==> config.mk <==
export PLATFORM = ihp-sg13g2
export DESIGN_NAME = button_event_ctrl
export DESIGN_NICKNAME = d
export VERILOG_FILES = /design/src/rtl/button_event_ctrl.sv
export SDC_FILE = /design/constraint.sdc
export NUM_CORES = 1
export LEC_CHECK = 0
export BUFFER_PORTS_ARGS = -buffer_cell sg13g2_buf_2
export CAP_MARGIN = 20
export CORE_MARGIN = 20
export CORE_UTILIZATION = 40
export CTS_BUF_LIST = sg13g2_buf_8
export DETAILED_ROUTE_END_ITERATION = 12
export HOLD_SLACK_MARGIN = 0.15
export PLACE_DENSITY_LB_ADDON = 0.25
export SYNTH_ARGS = -nofsm -noshare
export SYNTH_HDL_FRONTEND = slang
export SYNTH_SLANG_ARGS = --single-unit
==> constraint.sdc <==
create_clock -name i_clk -period 3.55 [get_ports i_clk]
set_input_delay 0 -clock i_clk [delete_from_list [all_inputs] [get_ports i_clk]]
set_output_delay 0 -clock i_clk [all_outputs]
set_load 0.01 [all_outputs]
==> src/rtl/button_event_ctrl.sv <==
// Turns debounced button levels into single short/long (and optional repeat) press events
// behind a one-entry valid/ready register. Define AUTO_REPEAT_EN to enable auto-repeat in LONG.
module button_event_ctrl #(
  parameter int          NUM_BTN      = 4,
  parameter int          ID_W         = 2,
  parameter logic [26:0] LONG_LIMIT   = 27'd99_999_999,
  parameter logic [26:0] REPEAT_LIMIT = 27'd24_999_999
) (
  input  logic               i_clk,
  input  logic               i_reset_n,
  input  logic [NUM_BTN-1:0] i_btn,
  input  logic               i_evt_ready,
  output logic               o_evt_valid,
  output logic [ID_W-1:0]    o_evt_id,
  output logic               o_evt_long,
  output logic               o_evt_rpt,
  output logic               o_busy,
  output logic               o_drop
);

  typedef enum logic [1:0] {S_IDLE, S_HOLD, S_LONG} state_t;

  localparam logic [26:0] CNT_MAX = (LONG_LIMIT > REPEAT_LIMIT) ? LONG_LIMIT : REPEAT_LIMIT;

  state_t             r_state;
  state_t             w_state_nxt;
  logic [NUM_BTN-1:0] r_btn_prev;
  logic [NUM_BTN-1:0] w_rise;
  logic               w_any_rise;
  logic [ID_W-1:0]    w_first_id;
  logic [ID_W-1:0]    r_trk;
  logic               w_trk_lvl;
  logic [26:0]        r_count;
  logic [26:0]        w_count_nxt;
  logic               w_emit;
  logic               w_emit_long;
  logic               r_valid;
  logic [ID_W-1:0]    r_id;
  logic               r_long;
  logic               r_drop;
`ifdef AUTO_REPEAT_EN
  logic               w_emit_rpt;
  logic               r_rpt;
`endif

  // Saturating increment keeps the counter from wrapping even with odd limit settings
  function automatic logic [26:0] sat_inc(input logic [26:0] v);
    return (v == CNT_MAX) ? v : v + 27'd1;
  endfunction

  assign w_rise     = i_btn & ~r_btn_prev;
  assign w_any_rise = |w_rise;

  always_comb begin
    w_first_id = '0;
    for (int i = NUM_BTN - 1; i >= 0; i--) begin
      if (w_rise[i]) w_first_id = ID_W'(i);
    end
  end

  always_comb begin
    w_trk_lvl = 1'b0;
    for (int i = 0; i < NUM_BTN; i++) begin
      if (r_trk == ID_W'(i)) w_trk_lvl = i_btn[i];
    end
  end

  always_ff @(posedge i_clk or negedge i_reset_n) begin
    if (!i_reset_n) r_state <= S_IDLE;
    else            r_state <= w_state_nxt;
  end

  always_comb begin
    w_state_nxt = r_state;
    case (r_state)
      S_IDLE: if (w_any_rise) w_state_nxt = S_HOLD;
      S_HOLD: begin
        if (!w_trk_lvl)                 w_state_nxt = S_IDLE;
        else if (r_count == LONG_LIMIT) w_state_nxt = S_LONG;
      end
      S_LONG: if (!w_trk_lvl) w_state_nxt = S_IDLE;
      default: w_state_nxt = S_IDLE;
    endcase
  end

  always_comb begin
    w_emit      = 1'b0;
    w_emit_long = 1'b0;
`ifdef AUTO_REPEAT_EN
    w_emit_rpt  = 1'b0;
`endif
    w_count_nxt = r_count;
    case (r_state)
      S_IDLE: if (w_any_rise) w_count_nxt = '0;
      S_HOLD: begin
        if (!w_trk_lvl) begin
          w_emit = 1'b1;
        end else if (r_count == LONG_LIMIT) begin
          w_emit      = 1'b1;
          w_emit_long = 1'b1;
          w_count_nxt = '0;
        end else begin
          w_count_nxt = sat_inc(r_count);
        end
      end
      S_LONG: begin
`ifdef AUTO_REPEAT_EN
        if (w_trk_lvl) begin
          if (r_count == REPEAT_LIMIT) begin
            w_emit      = 1'b1;
            w_emit_long = 1'b1;
            w_emit_rpt  = 1'b1;
            w_count_nxt = '0;
          end else begin
            w_count_nxt = sat_inc(r_count);
          end
        end
`endif
      end
      default: w_count_nxt = r_count;
    endcase
  end

  // btn_prev resets to all ones so a button held through reset release is not a press
  always_ff @(posedge i_clk or negedge i_reset_n) begin
    if (!i_reset_n) begin
      r_btn_prev <= '1;
      r_trk      <= '0;
      r_count    <= '0;
    end else begin
      r_btn_prev <= i_btn;
      r_count    <= w_count_nxt;
      if (r_state == S_IDLE && w_any_rise) r_trk <= w_first_id;
    end
  end

  // Event register: a new event only lands if the slot is empty or being consumed
  always_ff @(posedge i_clk or negedge i_reset_n) begin
    if (!i_reset_n) begin
      r_valid <= 1'b0;
      r_id    <= '0;
      r_long  <= 1'b0;
      r_drop  <= 1'b0;
`ifdef AUTO_REPEAT_EN
      r_rpt   <= 1'b0;
`endif
    end else if (w_emit) begin
      if (!r_valid || i_evt_ready) begin
        r_valid <= 1'b1;
        r_id    <= r_trk;
        r_long  <= w_emit_long;
        r_drop  <= 1'b0;
`ifdef AUTO_REPEAT_EN
        r_rpt   <= w_emit_rpt;
`endif
      end else begin
        r_drop  <= 1'b1;
      end
    end else begin
      r_drop <= 1'b0;
      if (r_valid && i_evt_ready) r_valid <= 1'b0;
    end
  end

  assign o_evt_valid = r_valid;
  assign o_evt_id    = r_id;
  assign o_evt_long  = r_long;
  assign o_drop      = r_drop;
  assign o_busy      = (r_state != S_IDLE);
`ifdef AUTO_REPEAT_EN
  assign o_evt_rpt   = r_rpt;
`else
  assign o_evt_rpt   = 1'b0;
`endif

endmodule

==> results.json, run 1 <==
{
  "rsz0062_at_grt": "false",
  "cap_violations": 0,
  "fillers": 571,
  "relSlewSlack": 0.8990,
  "final-hold-violation-count": 0,
  "synth_simple_gate_area_frac": 0.3316,
  "cts_num_sinks": 40,
  "critPathArrivalTime_ns": 1.61,
  "synth_xor_area_frac": 0.03943,
  "yosys_warnings": 1,
  "numCtsBuffers": 9,
  "wl_um": 6564,
  "yosysTopAreaCell": "dfrbpq_1",
  "antenna_found_initial": 0,
  "synth_comb_area_leader": "simple AND/OR/NAND/NOR gates",
  "synth-seq-area-share": 0.4839,
  "crit_chain": "dlygate4sd3_1 -> buf_2 -> mux4_1 -> and2_1 -> buf_1 -> nand4_1 -> or3_1 -> a21oi_1",
  "fin_crit_ns": 1.571,
  "fmax_mhz": 636.5,
  "hp-class": "flip-flop to flip-flop",
  "ios": 14,
  "wl_per_cell_um": 23.61,
  "crit_slowest_cell": "dlygate4sd3_1",
  "final_nets": 287,
  "instances_no_fill": 278,
  "clockBufferDepth": 2,
  "peakVddDrop_mv": 1.988,
  "drtIter0Drc": 90,
  "powerDensity_nw_per_um2": 306.5,
  "wl_metal4_um": 187,
  "crit_type": "input port to flip-flop",
  "synth_mux_area_frac": 0.03629,
  "drt-vias-per-instance": 6.493,
  "top_layer": "Metal4",
  "ys_ff_latch": 40,
  "cp_slowest_stage_delay_ns": 0.34,
  "overflow": 0,
  "postCtsSetupBuffers": 0,
  "dp_hpwl_um": 5025,
  "cts_tree": "built",
  "path_max_fanout": 8,
  "netlist_area_um2": 4050,
  "cp_data_required_time_ns": 3.59,
  "core_area_um2": 9480,
  "max_slew.worst_pin.slew_ns": 0.2532,
  "clk_pin_slew_worst_paths_ns": 0.03,
  "fin_crit_sh": 0.4425,
  "gp_congestion": 0.4850,
  "cts-root-buf": "buf_8",
  "setup_viol": 0,
  "drive_gt1_frac": 0.09353,
  "syn_nets": 255,
  "dp.cells": 263,
  "most-common-layout-cells": "dfrbpq_1 (40), nand4_1 (25), nand3_1 (24)",
  "skew_ns": 0.001786,
  "remaining_drc_errors": 0,
  "power_leakage_uw": 0.3326,
  "synth_cell_types": 32,
  "synthTopCellsByArea": "dfrbpq_1 (48%), nand4_1 (6.7%), nand3_1 (5.4%)",
  "layout_commonest_cell": "dfrbpq_1",
  "slew_viol_final": 0,
  "nWellTaps": 0,
  "fanout_violations": 0,
  "routed-wl-metal3_um": 2916,
  "multi_input_comb_area_um2": 1838,
  "startpoint_type": "input port",
  "die_y_um": 140.6,
  "die_w_um": 140.6,
  "status": "finished, final reports clean",
  "synth_compound_area_frac": 0.04657,
  "dieArea_um2": 19770,
  "grt_pass1_wl_um": 11150,
  "insertion_delay_ns": 0.17,
  "wl_metal2_um": 3459,
  "htreeDepth": 3,
  "num_rows": 25,
  "grt_max_degree": 9,
  "syn_to_final_growth_pct": 9.588,
  "start_util": 0.4272,
  "finalSetupTns_ns": 0,
  "end_kind": "flip-flop",
  "ant_nets": 0,
  "portBuffers": 12,
  "via_count": 1805,
  "drt_first_pass_iters": 4,
  "avgSynthCellArea_um2": 16.33,
  "yosysTopAreaCellShare": 0.4839,
  "seq_area_um2": 1960,
  "grtUsageTotal": 0.04996,
  "syn-instance-count": 248,
  "antenna_cells": 0,
  "first_global_vias": 1851
}
[through the flow]
step	hold slack [ns]	worst slack, ns	cell area, um2	util	total power [uW]
detailed placement	0.1410	1.981	4128	0.4354	1069
global route	0.3273	1.842	4438	0.4681	1431
global placement	0.1354	1.979	4128	0.4354	1067
floorplan	0.05084	2.397	4050	-	996.8
CTS	0.3110	1.958	4438	0.4681	1375
finish	0.3042	1.979	4438	0.4681	1360
[what timing repair did]
action / in CTS / in global routing
hold endpoints to repair: 12 / 0
resized for setup: 0 / 0
hold buffers: 6 / 0
setup endpoints to repair: 0 / 0
[cell type report]
type / count / area share
Tie cell: 1 / 0.001635
Multi-Input combinational cell: 177 / 0.4141
Inverter: 14 / 0.01717
Clock buffer: 9 / 0.04783
Sequential cell: 40 / 0.4415
Timing Repair Buffer: 37 / 0.07768
[synth_stat cells]
library cell	number
nor3_2	1
nor2_2	1
buf_2	7
or3_1	7
xnor2_1	1
and3_1	2
a21oi_1	4
a22oi_1	3
nand2_1	23
nand3b_1	1
buf_4	1
and4_1	8
nor2b_1	4
o21ai_1	10
a21oi_2	2
mux4_1	1
inv_1	14
nand2b_1	4
nor4_1	7
tielo	1
nor2b_2	1
buf_8	2
dfrbpq_1	40
xor2_1	10
nor3_1	4
or2_1	3
nand3_1	24
mux2_1	6
and2_1	5
nor2_1	20
nand4_1	25
buf_1	6
[flip-flops by register name (all words and copies together) (netlist names)]
| register | flops |
|---|---|
| r_state | 2 |
| o_evt_valid | 1 |
| o_drop | 1 |
| r_trk | 2 |
| o_evt_long | 1 |
| o_evt_id | 2 |
| r_count | 27 |
| r_btn_prev | 4 |
[critical path: cells and delay by family]
| kind | cells | cell delay [ns] |
|---|---|---|
| AND/OR/NAND/NOR | 3 | 0.66 |
| AO/OA/AOI/OAI | 1 | 0.08 |
| buffers and inverters | 3 | 0.64 |
| multiplexers | 1 | 0.23 |
[kinds of logic after synthesis]
family	after synthesis
AO/OA/AOI/OAI	19
multiplexers	7
flip-flops	40
other	1
AND/OR/NAND/NOR	140
buffers and inverters	30
XOR/XNOR	11
[per-layer routing]
metal | GRT usage | up-vias
Metal5 | 0 | -
Metal1 | - | 969
Metal4 | 0.0004769 | 0
Metal3 | 0.08342 | 30
Metal2 | 0.1204 | 806
[path summary, 6_finish.rpt]
path	endpoint	slack, ns	cells after the start	start
min in group asynchronous	r_count[12]$_DFFE_PN0P_	0.41	2	i_reset_n
setup reg to reg	r_count[12]$_DFFE_PN0P_	2.00	6	r_trk[0]$_DFFE_PN0P_
setup / recovery	r_count[12]$_DFFE_PN0P_	1.98	8	i_btn[3]
max in group asynchronous	r_count[11]$_DFFE_PN0P_	2.57	4	i_reset_n
hold / removal	o_evt_long$_DFFE_PN0P_	0.30	2	o_evt_long$_DFFE_PN0P_
hold reg to reg	o_evt_long$_DFFE_PN0P_	0.30	2	o_evt_long$_DFFE_PN0P_
[power by group]
part	total, uW	switching, uW	internal (uW)
Clock	298	112	186
Combinational	281	167	114
Sequential	781	52.7	728
Total	1360	332	1030
Note: power is estimated with default switching activity, not from simulation.
==> run 2, diff against run 1 <==
==> constraint.sdc (replaced) <==
create_clock -name i_clk -period 1.35 [get_ports i_clk]
set_input_delay 0 -clock i_clk [delete_from_list [all_inputs] [get_ports i_clk]]
set_output_delay 0 -clock i_clk [all_outputs]
set_load 0.01 [all_outputs]
==> results.json, run 2 (synthesized netlist as in run 1, its figures left out) <==
{
  "status": "finished, final reports clean",
  "core_area_um2": 9480,
  "finalSetupTns_ns": 0,
  "instances_no_fill": 299,
  "wl_metal4_um": 189,
  "hp-class": "input port to flip-flop",
  "power_leakage_uw": 0.3219,
  "fillers": 577,
  "skew_ns": 0.007445,
  "wl_metal2_um": 3570,
  "powerDensity_nw_per_um2": 796.6,
  "drive_gt1_frac": 0.1204,
  "routed-wl-metal3_um": 3236,
  "end_kind": "flip-flop",
  "overflow": 0,
  "clk_pin_slew_worst_paths_ns": 0.03,
  "grtUsageTotal": 0.05217,
  "ios": 14,
  "antenna_found_initial": 0,
  "fmax_mhz": 782.6,
  "die_y_um": 140.6,
  "numCtsBuffers": 9,
  "drt-vias-per-instance": 6.348,
  "num_rows": 25,
  "startpoint_type": "input port",
  "post_dp_cell_area_um2": 4280,
  "drtIter0Drc": 73,
  "path_max_fanout": 8,
  "antenna_cells": 0,
  "rsz0062_at_grt": "false",
  "critPathArrivalTime_ns": 1.33,
  "worstHoldPathCells": 5,
  "cts-root-buf": "buf_8",
  "remaining_drc_errors": 0,
  "grt_max_degree": 9,
  "htreeDepth": 3,
  "portBuffers": 12,
  "final_nets": 308,
  "die_w_um": 140.6,
  "wl_per_cell_um": 23.39,
  "wl_um": 6995,
  "ant_nets": 0,
  "cap_violations": 0,
  "dp_slack_ns": 0.05191,
  "crit_type": "input port to flip-flop",
  "peakVddDrop_mv": 5.296,
  "largest_register": "r_count",
  "insertion_delay_ns": 0.18,
  "start_util": 0.4272,
  "fanout_violations": 0,
  "gp_congestion": 0.4834,
  "cts_num_sinks": 40,
  "syn_to_final_growth_pct": 14.16,
  "holdWs_ns": 0.1828,
  "clockBufferDepth": 2,
  "via_count": 1898,
  "largest_register_ffs": 27,
  "cts_tree": "built",
  "dieArea_um2": 19770,
  "fin_crit_sh": 0.9465,
  "fin_ws_ns": 0.07216,
  "nWellTaps": 0,
  "grt_pass1_wl_um": 11400,
  "setup_viol": 0,
  "fin_crit_ns": 1.278,
  "relSlewSlack": 0.8799,
  "cp_data_required_time_ns": 1.40,
  "drt_first_pass_iters": 4,
  "slew_viol_final": 0,
  "most-common-layout-cells": "dfrbpq_1 (40), buf_1 (33), nand4_1 (25)",
  "ff2ff_path_depth": 7,
  "final-hold-violation-count": 0,
  "dp_hpwl_um": 5142,
  "largestRegisters": "r_count (27), r_btn_prev (4)",
  "final_cell_area_um2": 4623,
  "first_global_vias": 1937,
  "dp.cells": 281,
  "max_slew.worst_pin.slew_ns": 0.3011,
  "layout_commonest_cell": "dfrbpq_1"
}
[run 2: layer usage]
layer,GRT usage,vias up,part of all wire
Metal5,0,-,0
Metal4,0.0002384,0,0.027
Metal2,0.1257,854,0.51
Metal3,0.08737,31,0.46
Metal1,-,1013,-
[run 2: path summary, 6_finish.rpt]
check | startpoint | endpoint | slack [ns]
max | i_btn[0] | r_count[16]$_DFFE_PN0P_ | 0.07
min | i_btn[2] | r_trk[1]$_DFFE_PN0P_ | 0.18
max reg2reg | r_count[1]$_DFFE_PN0P_ | r_count[21]$_DFFE_PN0P_ | 0.09
min reg2reg | o_evt_long$_DFFE_PN0P_ | o_evt_long$_DFFE_PN0P_ | 0.31
max in group asynchronous | i_reset_n | r_count[18]$_DFFE_PN0P_ | 0.48
min in group asynchronous | i_reset_n | r_count[25]$_DFFE_PN0P_ | 0.40
[run 2: final cells by class]
class / count / area (um2) / share of cell area
tie: 1 / 7.258 / 0.001570
sequential: 40 / 1960 / 0.4239
timing repair buffer: 58 / 524.4 / 0.1134
inverter: 14 / 76.20 / 0.01648
multi-input combinational: 177 / 1843 / 0.3987
clock buffer: 9 / 212.3 / 0.04592
[run 2: report_power, final]
group,switching (uW),total (uW),internal [uW]
logic,503,873,370
registers,104,2020,1910
clock network,304,792,488
total,910,3680,2770
[run 2: what timing repair did]
item,CTS,global route
hold buffers,6,0
hold endpoints to repair,11,0
setup endpoints to repair,0,18
gates resized for setup,0,4
setup buffers,0,3
[run 2: critical path, stage by stage]
cell and delay, ns:
dlygate4sd3_1 0.35, buf_2 0.10, mux4_1 0.18, and2_1 0.19
or2_1 0.21, buf_8 0.12, nand4_1 0.11, nand3_1 0.07
[run 2: per-stage QoR]
stage / util / total power, uW
after floorplan: - / 2621
after global placement: 0.4515 / 2900
after detailed placement: 0.4515 / 2901
after CTS: 0.4842 / 3716
after global routing: 0.4877 / 3862
final: 0.4877 / 3683
==> run 3, diff against run 2 <==
--- a/config.mk
+++ b/config.mk
@@ -5,9 +5,8 @@
 export SDC_FILE = /design/constraint.sdc
 export NUM_CORES = 1
 export LEC_CHECK = 0
-export BUFFER_PORTS_ARGS = -buffer_cell sg13g2_buf_2
+export BUFFER_PORTS_ARGS = -buffer_cell sg13g2_buf_4
 export CAP_MARGIN = 20
-export CORE_MARGIN = 20
 export CORE_UTILIZATION = 40
 export CTS_BUF_LIST = sg13g2_buf_8
 export DETAILED_ROUTE_END_ITERATION = 12
==> results.json, run 3 (synthesized netlist as in run 1, its figures left out) <==
{
  "fin_crit_sh": 0.9498,
  "numCtsBuffers": 9,
  "ios": 14,
  "crit_family": "simple AND/OR/NAND/NOR gates",
  "antenna_cells": 0,
  "final_nets": 306,
  "r2r_slack_ns": 0.07,
  "hp-class": "flip-flop to flip-flop",
  "post_dp_cell_area_um2": 4349,
  "worstHoldPathCells": 2,
  "clk_pin_slew_worst_paths_ns": 0.03,
  "wl_per_cell_um": 23.09,
  "portBuffers": 12,
  "overflow": 0,
  "num_rows": 26,
  "fin_crit_ns": 1.282,
  "final-hold-violation-count": 0,
  "max_slew.worst_pin.slew_ns": 0.2636,
  "fmax_mhz": 779.9,
  "crit_chain": "and4_1 -> buf_1 -> and4_2 -> nand3_1 -> nor4_1 -> or3_1",
  "clockBufferDepth": 2,
  "cap_violations": 0,
  "drtIter0Drc": 132,
  "cts_tree": "built",
  "antenna_found_initial": 0,
  "drive_gt1_frac": 0.1380,
  "wl_um": 6857,
  "peakVddDrop_mv": 5.662,
  "syn_to_final_growth_pct": 16.13,
  "remaining_drc_errors": 0,
  "crit-reg2reg-launch": "r_count[1]$_DFFE_PN0P_",
  "holdPathEnd": "o_evt_long$_DFFE_PN0P_",
  "status": "finished, final reports clean",
  "grt_pass1_wl_um": 11340,
  "crit_type": "flip-flop to flip-flop",
  "drt-vias-per-instance": 6.404,
  "dieArea_um2": 18390,
  "end_kind": "flip-flop",
  "layout_commonest_cell": "dfrbpq_1",
  "cp_slowest_stage_delay_ns": 0.24,
  "most-common-layout-cells": "dfrbpq_1 (39), buf_1 (28), nand4_1 (25)",
  "grtUsageTotal": 0.05509,
  "first_global_vias": 1946,
  "via_count": 1902,
  "slew_viol_final": 0,
  "die_y_um": 135.6,
  "largestRegisters": "r_count (27), r_btn_prev (4)",
  "die_w_um": 135.6,
  "dp_hpwl_um": 5061,
  "fanout_violations": 0,
  "nWellTaps": 0,
  "insertion_delay_ns": 0.17,
  "cts_num_sinks": 40,
  "ff2ff_path_depth": 6,
  "fillers": 596,
  "min_from": "o_evt_long$_DFFE_PN0P_",
  "r2r_end": "r_count[18]$_DFFE_PN0P_",
  "dp.cells": 279,
  "grt_max_degree": 9,
  "htreeDepth": 3,
  "path_max_fanout": 8,
  "critPathArrivalTime_ns": 1.33,
  "largest_register": "r_count",
  "startpoint_type": "flip-flop",
  "power_leakage_uw": 0.3448,
  "gp_congestion": 0.4376,
  "ant_nets": 0,
  "drt_first_pass_iters": 4,
  "cp_num_buf_inv": 1,
  "cts-root-buf": "buf_8",
  "crit_slowest_cell": "and4_2",
  "instances_no_fill": 297,
  "largest_register_ffs": 27,
  "cp_data_required_time_ns": 1.40,
  "setup_viol": 0,
  "final_cell_area_um2": 4703,
  "core_area_um2": 9859,
  "start_util": 0.4107,
  "skew_ns": 0.002843,
  "powerDensity_nw_per_um2": 796.4,
  "relSlewSlack": 0.8949
}
## run 3: cell count changes in the layout (fill, tap and decap cells not counted), sizes merged
| cell | delta |
|---|---|
| buf | -2 |
## run 3: cell type report
| class | instances | area [um2] | share of cell area |
|---|---|---|---|
| sequential | 40 | 1961 | 0.4171 |
| multi-input combinational | 177 | 1845 | 0.3924 |
| timing repair buffer | 56 | 600.6 | 0.1277 |
| clock buffer | 9 | 212.3 | 0.04514 |
| inverter | 14 | 76.20 | 0.01620 |
| tie | 1 | 7.258 | 0.001543 |
## run 3: where the power goes
part           internal [uW]  switching [uW]
clock network            489             302
registers               1910             112
logic                    424             505
## run 3: how the worst max path moves through the flow
stage	start	slack, ns	to	cells after the start
6_report	r_count[1]$_DFFE_PN0P_	0.07	r_count[18]$_DFFE_PN0P_	6
5_1_grt	r_count[5]$_DFFE_PN0P_	-0.003	o_evt_id[0]$_DFFE_PN0P_	6
4_1_cts	r_count[11]$_DFFE_PN0P_	0.02	r_count[18]$_DFFE_PN0P_	6
3_5_place_dp	r_count[11]$_DFFE_PN0P_	0.02	r_count[18]$_DFFE_PN0P_	6
3_3_place_gp	r_count[11]$_DFFE_PN0P_	0.04	r_count[18]$_DFFE_PN0P_	6
2_1_floorplan	r_count[10]$_DFFE_PN0P_	0.20	r_count[18]$_DFFE_PN0P_	7
## run 3: what timing repair did
action / CTS / global route
resized for setup: 0 / 10
hold buffers: 6 / 0
endpoints found under the hold margin: 12 / 0
setup buffers: 0 / 3
setup endpoints to repair: 0 / 19
## run 3: worst reg2reg max path, delay by kind of cell (launching register included)
kind | cells | stage delay [ns]
buffers and inverters | 1 | 0.12
DFF | 1 | 0.21
and+or+nand+nor | 5 | 0.84
## run 3: per-layer routing
layer | part of all wire | global-route usage | wire (um)
Metal2 | 0.53 | 0.1350 | 3614
Metal3 | 0.45 | 0.09030 | 3094
Metal4 | 0.022 | 0 | 148
Metal5 | 0 | 0 | 0
## run 3: through the flow
step	total power [uW]	util	hold WS, ns	TNS [ns]	setup WS (ns)
floorplan	2621	-	0.05084	0	0.1969
global placement	2948	0.4411	0.1364	0	0.03831
finish	3745	0.4770	0.2992	0	0.06782
detailed placement	2951	0.4411	0.1368	0	0.02436
global route	3934	0.4770	0.3294	-0.003148	-0.003148
CTS	3755	0.4726	0.3052	0	0.02033
